<file path="config.mk">
export PLATFORM = ihp-sg13g2
export DESIGN_NAME = noc_output_arbiter
export DESIGN_NICKNAME = d
export VERILOG_FILES = /design/src/rtl/noc_pkg.sv /design/src/rtl/noc_rr_arbiter.sv /design/src/rtl/noc_output_arbiter.sv
export SDC_FILE = /design/constraint.sdc
export NUM_CORES = 1
export LEC_CHECK = 0
export BUFFER_PORTS_ARGS = -buffer_cell sg13g2_buf_4
export CAP_MARGIN = 20
export CORE_ASPECT_RATIO = 1.75
export CORE_MARGIN = 30
export CORE_UTILIZATION = 50
export CTS_BUF_LIST = sg13g2_buf_4 sg13g2_buf_8 sg13g2_buf_16
export DETAILED_ROUTE_END_ITERATION = 10
export PLACE_DENSITY = 0.79
export SLEW_MARGIN = 5
export SYNTH_ARGS = -nofsm -noshare
export SYNTH_HDL_FRONTEND = slang
export SYNTH_SLANG_ARGS = --single-unit
</file>
<file path="constraint.sdc">
create_clock -name clk -period 5.1 [get_ports clk]
set_clock_uncertainty 0.2 [all_clocks]
set_input_delay 1.02 -clock clk [delete_from_list [all_inputs] [get_ports clk]]
set_output_delay 1.02 -clock clk [all_outputs]
set_load 0.02 [all_outputs]
</file>
<file path="src/rtl/noc_pkg.sv">
// Shared flit types, header field layout and arbiter state encoding for the
// NOC router output side.
package noc_pkg;

   typedef logic [15:0] flit_t;

   localparam int unsigned LEN_LSB = 0;
   localparam int unsigned LEN_W   = 4;

   typedef enum logic {
      ARB_IDLE,
      ARB_BODY
   } arb_state_t;

endpackage

</file>
<file path="src/rtl/noc_rr_arbiter.sv">
// Combinational round-robin picker: first requester at or above ptr, wrapping
// N-1 -> 0. Returns the winner one-hot and encoded.
module noc_rr_arbiter #(
   parameter int unsigned N  = 5,
   parameter int unsigned IW = (N > 1) ? $clog2(N) : 1
) (
   input  logic [N-1:0]  req,
   input  logic [IW-1:0] ptr,
   output logic [N-1:0]  gnt,
   output logic [IW-1:0] idx,
   output logic          any
);

   logic [IW-1:0] pi;

   always_comb begin
      gnt = '0;
      idx = '0;
      any = 1'b0;
      pi  = '0;
      for (int unsigned off = 0; off < N; off++) begin
         pi = IW'((32'(ptr) + off) % N);
         if (!any && req[pi]) begin
            any     = 1'b1;
            gnt[pi] = 1'b1;
            idx     = pi;
         end
      end
   end

endmodule

</file>
<file path="src/rtl/noc_output_arbiter.sv">
// Per-output wormhole switch allocator with round-robin header arbitration and
// downstream credit tracking. Define NOC_ARB_STATS_EN for packet/stall counters.
module noc_output_arbiter
   import noc_pkg::*;
#(
   parameter int unsigned N       = 5,
   parameter int unsigned CREDITS = 5,
   parameter int unsigned W       = 16
) (
   input  logic           clk,
   input  logic           rst,
   input  logic [N-1:0]   req_i,
   input  logic [N-1:0]   valid_i,
   input  logic [N*W-1:0] data_i,
   output logic [N-1:0]   shift_o,
   output logic [W-1:0]   data_o,
   output logic           valid_o,
   input  logic           credit_i,
   output logic [N-1:0]   grant_o,
   output logic [15:0]    pkt_count_o,
   output logic [15:0]    stall_count_o
);

   localparam int unsigned IW = (N > 1) ? $clog2(N) : 1;
   localparam int unsigned CW = $clog2(CREDITS + 1);
   localparam logic [CW-1:0] CRED_MAX = CW'(CREDITS);
   localparam logic [IW-1:0] LAST_IDX = IW'(N - 1);

   arb_state_t       state, state_nxt;
   logic [IW-1:0]    ptr, owner, sel;
   logic [CW-1:0]    credits;
   logic [LEN_W-1:0] remaining, hdr_len;
   logic [N-1:0]     rr_gnt;
   logic [IW-1:0]    rr_idx;
   logic             rr_any;
   logic             send, last_flit, has_credit;
   logic [W-1:0]     flits [N];

   always_comb begin
      for (int unsigned i = 0; i < N; i++) flits[i] = data_i[i*W +: W];
   end

   // valid_i qualifies req_i so a stale header never wins an empty FIFO
   noc_rr_arbiter #(.N(N), .IW(IW)) u_rr (
      .req (req_i & valid_i),
      .ptr (ptr),
      .gnt (rr_gnt),
      .idx (rr_idx),
      .any (rr_any)
   );

   assign has_credit = (credits != '0);
   assign hdr_len    = flits[rr_idx][LEN_LSB +: LEN_W];

   always_comb begin
      state_nxt = state;
      shift_o   = '0;
      sel       = owner;
      last_flit = 1'b0;
      case (state)
         ARB_IDLE: begin
            if (rr_any && has_credit) begin
               shift_o   = rr_gnt;
               sel       = rr_idx;
               last_flit = (hdr_len == '0);
               if (!last_flit) state_nxt = ARB_BODY;
            end
         end
         ARB_BODY: begin
            if (valid_i[owner] && has_credit) begin
               shift_o[owner] = 1'b1;
               last_flit      = (remaining == LEN_W'(1));
               if (last_flit) state_nxt = ARB_IDLE;
            end
         end
         default: state_nxt = ARB_IDLE;
      endcase
   end

   assign send    = |shift_o;
   assign grant_o = (state == ARB_BODY) ? (N'(1) << owner) : '0;

   always_ff @(posedge clk) begin
      if (rst) begin
         state     <= ARB_IDLE;
         ptr       <= '0;
         owner     <= '0;
         credits   <= CRED_MAX;
         remaining <= '0;
         valid_o   <= 1'b0;
         data_o    <= '0;
      end else begin
         state   <= state_nxt;
         valid_o <= send;
         if (send) data_o <= flits[sel];
         if (send && !credit_i)
            credits <= credits - 1'b1;
         else if (credit_i && !send && credits != CRED_MAX)
            credits <= credits + 1'b1;
         if (state == ARB_IDLE && send) begin
            ptr       <= (rr_idx == LAST_IDX) ? '0 : rr_idx + 1'b1;
            owner     <= rr_idx;
            remaining <= hdr_len;
         end else if (state == ARB_BODY && send) begin
            remaining <= remaining - 1'b1;
         end
      end
   end

`ifdef NOC_ARB_STATS_EN
   logic [15:0] pkt_cnt, stall_cnt;

   always_ff @(posedge clk) begin
      if (rst) begin
         pkt_cnt   <= '0;
         stall_cnt <= '0;
      end else begin
         if (send && last_flit && pkt_cnt != '1) pkt_cnt <= pkt_cnt + 1'b1;
         if (state == ARB_BODY && valid_i[owner] && !has_credit && stall_cnt != '1)
            stall_cnt <= stall_cnt + 1'b1;
      end
   end

   assign pkt_count_o   = pkt_cnt;
   assign stall_count_o = stall_cnt;
`else
   assign pkt_count_o   = '0;
   assign stall_count_o = '0;
`endif

   a_shift_onehot: assert property (@(posedge clk) disable iff (rst) $onehot0(shift_o));
   a_shift_valid:  assert property (@(posedge clk) disable iff (rst) (shift_o & ~valid_i) == '0);
   a_send_credit:  assert property (@(posedge clk) disable iff (rst) !(send && !has_credit));
   a_credit_over:  assert property (@(posedge clk) disable iff (rst)
                                    !(credit_i && !send && credits == CRED_MAX));

endmodule
</file>
<file path="ihp-sg13g2_excerpts/config.mk">
# From ihp-sg13g2/config.mk (excerpt)
# A value set with ?= is a default, which the design's own settings replace.
export DONT_USE_CELLS += \
sg13g2_lgcp_1 \
sg13g2_sighold \
sg13g2_slgcp_1 \
sg13g2_dfrbp_2
export IO_PLACER_V ?= Metal2
export IO_PLACER_H ?= Metal3
export MIN_ROUTING_LAYER    ?= Metal2
export MAX_ROUTING_LAYER    ?= Metal5
</file>
<file path="ihp-sg13g2_excerpts/tech.lef">
# From ihp-sg13g2/lef/sg13g2_tech.lef (excerpt)
LAYER Metal1
  TYPE ROUTING ;
  DIRECTION HORIZONTAL ;
  PITCH 0.42 ;
  WIDTH 0.16 ;
END Metal1
LAYER Metal2
  TYPE ROUTING ;
  DIRECTION VERTICAL ;
  PITCH 0.48 ;
  WIDTH 0.20 ;
END Metal2
LAYER Metal3
  TYPE ROUTING ;
  DIRECTION HORIZONTAL ;
  PITCH 0.42 ;
  WIDTH 0.20 ;
END Metal3
LAYER Metal4
  TYPE ROUTING ;
  DIRECTION VERTICAL ;
  PITCH 0.48 ;
  WIDTH 0.20 ;
END Metal4
LAYER Metal5
  TYPE ROUTING ;
  DIRECTION HORIZONTAL ;
  PITCH 0.42 ;
  WIDTH 0.20 ;
END Metal5
# From ihp-sg13g2/lef/sg13g2_stdcell.lef (excerpt)
SITE CoreSite
  CLASS CORE ;
  SIZE 0.48 BY 3.78 ;
END CoreSite
</file>
<file path="ihp-sg13g2_excerpts/setRC.tcl">
# From ihp-sg13g2/setRC.tcl (excerpt)
# kohm/um and pF/um, for estimates until the routed wires are extracted.
set_layer_rc -layer Metal2 -resistance 2.53519E-03 -capacitance 1.69121E-04
set_layer_rc -layer Metal3 -resistance 1.54329E-03 -capacitance 1.82832E-04
set_layer_rc -layer Metal4 -resistance 6.31424E-04 -capacitance 1.66454E-04
set_layer_rc -layer Metal5 -resistance 6.84051E-04 -capacitance 8.57431E-05
set_wire_rc -signal -resistance 2.07259E-03 -capacitance 1.73072E-04
set_wire_rc -clock -resistance 2.48603E-03 -capacitance 1.44812E-04
</file>
<file path="ihp-sg13g2_excerpts/cells.lib">
/* Excerpt of the cell library that the flow read, with its values unchanged. It holds, for a
   selection of cell families, the type with the most instances after synthesis. It also covers part
   of the worst setup path after synthesis. Delay tables are given for some arcs of that path, cut
   to the rows and columns near its slews and loads. Of an arc's conditions, only those that set its
   delay on the path are kept. Other cells, attributes and tables are omitted. */
/* ihp-sg13g2/lib/sg13g2_stdcell_typ_1p20V_25C.lib */
library (sg13g2_stdcell_typ_1p20V_25C) {
  delay_model : table_lookup;
  capacitive_load_unit (1,pf);
  leakage_power_unit : "1pW";
  time_unit : "1ns";
  voltage_unit : "1V";
  nom_temperature : 25;
  nom_voltage : 1.2;
  operating_conditions (sg13g2_stdcell_typ_1p20V_25C) {
    process : 1;
    temperature : 25;
    voltage : 1.2;
  }
  lu_table_template (TIMING_DELAY_7x7ds1) {
    variable_1 : input_net_transition;
    variable_2 : total_output_net_capacitance;
  }
  cell (sg13g2_a221oi_1) {
    area : 14.5152;
    pin (Y) {
      direction : "output";
      function : "!((A1*A2)+(B1*B2)+C1)";
      max_capacitance : 0.3;
      timing () {
        related_pin : "B1";
        timing_sense : negative_unate;
        timing_type : combinational;
        when : "(A1 * !A2 * B2 * !C1)";
        cell_rise (TIMING_DELAY_7x7ds1) {
          index_1 ("0.0186, 0.0966");
          index_2 ("0.001, 0.0234");
          values ( \
            "0.0954356, 0.296232", \
            "0.122105, 0.32595" \
          );
        }
      }
    }
    pin (A1) {
      direction : "input";
      capacitance : 0.00296655;
    }
    pin (A2) {
      direction : "input";
      capacitance : 0.00300247;
    }
    pin (B1) {
      direction : "input";
      capacitance : 0.00292453;
    }
    pin (B2) {
      direction : "input";
      capacitance : 0.00302059;
    }
    pin (C1) {
      direction : "input";
      capacitance : 0.0028559;
    }
  }
  cell (sg13g2_a22oi_1) {
    area : 10.8486;
    cell_leakage_power : 138.865;
    pin (Y) {
      direction : "output";
      function : "!((A1*A2)+(B1*B2))";
      max_capacitance : 0.3;
    }
    pin (A1) {
      direction : "input";
      capacitance : 0.00310361;
    }
    pin (A2) {
      direction : "input";
      capacitance : 0.00309569;
    }
    pin (B1) {
      direction : "input";
      capacitance : 0.00303787;
    }
    pin (B2) {
      direction : "input";
      capacitance : 0.00301539;
    }
  }
  cell (sg13g2_buf_1) {
    area : 7.2576;
    cell_leakage_power : 110.317;
    pin (X) {
      direction : "output";
      function : "A";
      max_capacitance : 0.3;
    }
    pin (A) {
      direction : "input";
      capacitance : 0.00226339;
    }
  }
  cell (sg13g2_buf_4) {
    area : 14.5152;
    pin (X) {
      direction : "output";
      function : "A";
      max_capacitance : 1.2;
      timing () {
        related_pin : "A";
        timing_sense : positive_unate;
        timing_type : combinational;
        cell_rise (TIMING_DELAY_7x7ds1) {
          index_1 ("0.0186, 0.0966, 0.174, 0.3294");
          index_2 ("0.001, 0.0936, 0.156");
          values ( \
            "0.0708627, 0.146472, 0.190494", \
            "0.112562, 0.189354, 0.233147", \
            "0.142069, 0.221334, 0.264958", \
            "0.186016, 0.270647, 0.313167" \
          );
        }
      }
    }
    pin (A) {
      direction : "input";
      capacitance : 0.00370215;
    }
  }
  cell (sg13g2_mux2_1) {
    area : 18.144;
    cell_leakage_power : 246.339;
    pin (X) {
      direction : "output";
      function : "(!S*A0)+(S*A1)";
      max_capacitance : 0.3;
    }
    pin (A0) {
      direction : "input";
      capacitance : 0.00278055;
    }
    pin (A1) {
      direction : "input";
      capacitance : 0.00288461;
    }
    pin (S) {
      direction : "input";
      capacitance : 0.00505031;
    }
  }
  cell (sg13g2_nand2b_1) {
    area : 9.072;
    pin (Y) {
      direction : "output";
      function : "!(!A_N*B)";
      max_capacitance : 0.3;
      timing () {
        related_pin : "B";
        timing_sense : negative_unate;
        timing_type : combinational;
        cell_rise (TIMING_DELAY_7x7ds1) {
          index_1 ("0.0966, 0.174, 0.3294");
          index_2 ("0.001, 0.0234");
          values ( \
            "0.0523392, 0.133828", \
            "0.0661732, 0.168479", \
            "0.0846568, 0.222798" \
          );
        }
      }
    }
    pin (A_N) {
      direction : "input";
      capacitance : 0.00224218;
    }
    pin (B) {
      direction : "input";
      capacitance : 0.00302537;
    }
  }
  cell (sg13g2_nor2_1) {
    area : 7.2576;
    cell_leakage_power : 82.9235;
    pin (Y) {
      direction : "output";
      function : "!(A+B)";
      max_capacitance : 0.3;
    }
    pin (A) {
      direction : "input";
      capacitance : 0.00304068;
    }
    pin (B) {
      direction : "input";
      capacitance : 0.00291906;
    }
  }
  cell (sg13g2_o21ai_1) {
    area : 9.072;
    cell_leakage_power : 126.64;
    pin (Y) {
      direction : "output";
      function : "!((A1+A2)*B1)";
      max_capacitance : 0.3;
      timing () {
        related_pin : "B1";
        timing_sense : negative_unate;
        timing_type : combinational;
        when : "(!A1 * A2)";
        cell_fall (TIMING_DELAY_7x7ds1) {
          index_1 ("0.0186, 0.0966");
          index_2 ("0.001, 0.0234");
          values ( \
            "0.0305325, 0.125421", \
            "0.0513187, 0.164905" \
          );
        }
      }
    }
    pin (A1) {
      direction : "input";
      capacitance : 0.00337155;
    }
    pin (A2) {
      direction : "input";
      capacitance : 0.0033406;
    }
    pin (B1) {
      direction : "input";
      capacitance : 0.00320963;
    }
  }
  cell (sg13g2_or4_1) {
    area : 14.5152;
    pin (X) {
      direction : "output";
      function : "(A+B+C+D)";
      max_capacitance : 0.3;
      timing () {
        related_pin : "B";
        timing_sense : positive_unate;
        timing_type : combinational;
        cell_fall (TIMING_DELAY_7x7ds1) {
          index_1 ("0.0186, 0.0966, 0.174");
          index_2 ("0.001, 0.0234");
          values ( \
            "0.181325, 0.268258", \
            "0.207851, 0.294941", \
            "0.227657, 0.315357" \
          );
        }
      }
    }
    pin (A) {
      direction : "input";
      capacitance : 0.00258785;
    }
    pin (B) {
      direction : "input";
      capacitance : 0.00249715;
    }
    pin (C) {
      direction : "input";
      capacitance : 0.00246439;
    }
    pin (D) {
      direction : "input";
      capacitance : 0.00238229;
    }
  }
}
</file>
# Use of the excerpt's cells after synthesis

Cells by type:

| cell type        | count | area of all instances (µm²) |
|---|---|---|
| buf_1            | 54    | 391.9 |
| a22oi_1          | 52    | 564.1 |
| nor2_1           | 46    | 333.8 |
| mux2_1           | 34    | 616.9 |
| o21ai_1          | 33    | 299.4 |
| a221oi_1         | 16    | 232.2 |
| nand2b_1         | 16    | 145.2 |
| buf_4            | 5     | 72.6 |
| or4_1            | 1     | 14.5 |
| other types (29) | 289   | 4080.6 |
| all cells        | 546   | 6751.2 |

# Cell delays on the worst setup path before layout

OpenSTA, ideal clock, no wires.

Path type: input to output
Arrival at the input port: 1.0200 ns

Arcs:

| cell type | pins    | edges        | input slew (ns) | output load (pF) | arc delay (ns) | output arrival (ns) |
|---|---|---|---|---|---|---|
| and2_1    | B -> X  | fall -> fall | 0.0000          | 0.0026           | 0.0568         | 1.0768 |
| buf_2     | A -> X  | fall -> fall | 0.0194          | 0.0287           | 0.0987         | 1.1755 |
| mux2_2    | A1 -> X | fall -> fall | 0.0558          | 0.0145           | 0.1591         | 1.3346 |
| a221oi_1  | B1 -> Y | fall -> rise | 0.0541          | 0.0039           | 0.1334         | 1.4680 |
| buf_4     | A -> X  | rise -> rise | 0.1196          | 0.0264           | 0.1426         | 1.6106 |
| o21ai_1   | B1 -> Y | rise -> fall | 0.0470          | 0.0138           | 0.0961         | 1.7067 |
| or4_1     | B -> X  | fall -> fall | 0.0999          | 0.0036           | 0.2186         | 1.9253 |
| buf_4     | A -> X  | fall -> fall | 0.0439          | 0.0140           | 0.0837         | 2.0090 |
| and2_1    | A -> X  | fall -> fall | 0.0267          | 0.0036           | 0.0662         | 2.0752 |
| buf_4     | A -> X  | fall -> fall | 0.0242          | 0.0186           | 0.0774         | 2.1526 |
| buf_1     | A -> X  | fall -> fall | 0.0294          | 0.0316           | 0.1309         | 2.2835 |
| nand2b_1  | B -> Y  | fall -> rise | 0.1042          | 0.0033           | 0.0623         | 2.3458 |
| o21ai_1   | B1 -> Y | rise -> fall | 0.0452          | 0.0200           | 0.1235         | 2.4692 |

Arrival time: 2.4692 ns
Required time: 3.8800 ns
Slack: 1.4108 ns

==> flow_metrics.tcl <==
set metrics [dict create \
    crit_chain "buf_4 > and2_1 > buf_1 > mux2_2 > a221oi_1 > buf_1 > o21ai_1 > nor2_2 > a221oi_1 > a21oi_1 > a21oi_2 > inv_1 > buf_4" \
    cts_resized 0 \
    gp_congestion 0.663 \
    drive_gt1_frac 0.215 \
    leakagePower_nw 334 \
    synth_flop_cell "dfrbpq_1" \
    cts_setup_buffers 0 \
    drv_slew 0 \
    drv_fanout 0 \
    synth.distinct_cells 38 \
    tns_ps 0 \
    fin_nets 791 \
    worst_pin_slew_ps 587 \
    critical_path.max_stage_delay_ps 200 \
    worstPathRequired_ps 3880 \
    slew_headroom 0.766 \
    route.metal3.wl_um 9300 \
    clockBufferDepth 2 \
    wl_metal4_um 2240 \
    slowest_stage "buf_1" \
    io_buffers 119 \
    ir_drop_mv 3.27 \
    worstHoldPathType "reg2reg" \
    dr_total_vias 4550 \
    outcome "finished clean" \
    ios 152 \
    maxCapViolCount 0 \
    grt_max_degree 9 \
    die_area_um2 31600 \
    syn_inst 546 \
    firstDrtPassIters 5 \
    diodes 0 \
    crit_arrival_ps 2950 \
    totalPowerFinal_mw 2.34 \
    avgSynthCellArea_um2 12.4 \
    drtIter0Drc 520 \
    antenna_found_initial 0 \
    core.rowCount 40 \
    numCtsBuffers 9 \
    endpoint_kind "primary output" \
    core_area_um2 13200 \
    yosysWarnings 1 \
    power_density_nw_per_um2 269 \
    finalWirelength_um 21900 \
    synthToLayoutAreaGrowth_pct 29.2 \
    final_common_cell "buf_4" \
    cp_num_buf_inv 5 \
    hold_buffers 0 \
    path_delay_family "compound AO/OA/AOI/OAI gates" \
    cts.sinks 31 \
    die_y_um 214 \
    n_tap_cell 0 \
    ant_nets 0 \
    drc 0 \
    rsz0062_at_grt "false" \
    first_global_vias 4280 \
    tritoncts "built" \
    layout_common_cells "buf_4 (119), a22oi_1 (52), nor2_1 (46)" \
    htreeDepth 3 \
    path_class "in2out" \
    clkTransAtPathRegs_ps 20 \
    post-dp-hpwl_um 19300 \
    hold_viol_final 0 \
    cp-start-kind "primary input" \
    fmax_mhz 240 \
    crit_path_max_fanout 8 \
    ys_seq_area_frac 0.225 \
    wl_per_cell_um 31.4 \
    grt_pass1_wl_um 32000 \
    cts_root_buf "buf_8" \
    ys_ff_latch 31 \
    initial_core_util 0.511 \
    wl_metal2_um 10400 \
    grtUsageTotal 0.0938 \
    setup_violations 0 \
    fp.dieW_um 148 \
    grt-ovfl-total 0 \
    fin_crit_sh 0.817 \
    finalCriticalPeriod_ps 4170 \
    rrSetupSlack_ps 1470 \
    clkLatencyLatePin_ps 170 \
    viasPerCell 6.53 \
    synth.cell_area_um2 6750 \
]
## area by class of cell
| type | count | area, um2 |
|---|---|---|
| sequential | 31 | 1520 |
| inverter | 22 | 120 |
| fill | 713 | 4490 |
| clock buffer | 9 | 212 |
| tie | 63 | 457 |
| clock inverter | 1 | 5.44 |
| multi-input combinational | 410 | 4380 |
| timing repair buffer | 161 | 2030 |
## logic make-up (layout without fill, tap and decap cells)
| group | Yosys count | after routing | share of synthesized area |
|---|---|---|---|
| muxes | 35 | 35 | 0.0943 |
| DFF | 31 | 31 | 0.225 |
| AOI/OAI and AO/OA | 144 | 144 | 0.226 |
| and+or+nand+nor | 230 | 230 | 0.326 |
| other | 2 | 63 | 0.00215 |
| xor gates and xnor gates | 1 | 1 | 0.00215 |
| buffers and inverters | 103 | 193 | 0.125 |
## power by group
group	internal (mW)	switching [mW]
logic	0.704	0.930
registers	0.468	0.0469
clock network	0.130	0.0655
## registers in the layout (all words and copies together) (netlist names)
| signal | flops |
|---|---|
| credits | 3 |
| data_o | 16 |
| owner | 3 |
| ptr | 3 |
| remaining | 4 |
| state | 1 |
| valid_o | 1 |
## worst min-delay path, cell delays in order, from the launching register on
cell and delay, ps:
dfrbpq_1 170, nor2_1 60, nor3_1 30
## path summary, 6_finish.rpt
kind	startpoint	cells after the start	to
max	req_i[3]	13	shift_o[3]
min	data_o[7]	2	data_o[7]
max reg2reg	ptr[2]	17	data_o[2]
min reg2reg	data_o[7]	2	data_o[7]
## cells in the mapped netlist (2+ instances only)
library cell   n  share of area
a21o_1         9          0.017
a21oi_1       33          0.044
a221oi_1      16          0.034
a22oi_1       52          0.084
and2_1        20          0.027
and3_1        21          0.040
buf_1         54          0.058
buf_2         18          0.024
buf_4          5          0.011
buf_8          4          0.014
dfrbpq_1      31           0.22
inv_1         22          0.018
mux2_1        34          0.091
nand2_1       26          0.028
nand2b_1      16          0.022
nand3_1       18          0.024
nand3b_1       4         0.0075
nand4_1        6         0.0097
nor2_1        46          0.049
nor2_2         4         0.0065
nor2b_1       10          0.013
nor2b_2        2         0.0038
nor3_1        26          0.035
nor3_2        11          0.027
nor4_1         4         0.0065
o21ai_1       33          0.044
or2_1          8          0.011
or3_1          3         0.0056
## layer usage
layer,share of wire,track usage,up-vias
Metal5,0.000091,0,-
Metal4,0.10,0.0111,4
Metal3,0.42,0.136,288
Metal2,0.47,0.241,2067
Metal1,-,-,2191
## stage by stage
| step | util | instance area, um2 | worst slack (ps) | hold WS, ps | cells |
|---|---|---|---|---|---|
| 3_3_place_gp | 0.644 | 8510 | 1100 | 96.6 | 687 |
| 3_5_place_dp | 0.644 | 8510 | 1000 | 100 | 687 |
| 6_report | 0.660 | 8720 | 932 | 104 | 697 |
| 2_1_floorplan | - | 7200 | 1410 | 85.4 | 607 |
| 4_1_cts | 0.660 | 8720 | 995 | 108 | 697 |
| 5_1_grt | 0.660 | 8720 | 835 | 121 | 697 |
Note: power is estimated with default switching activity, not from simulation.
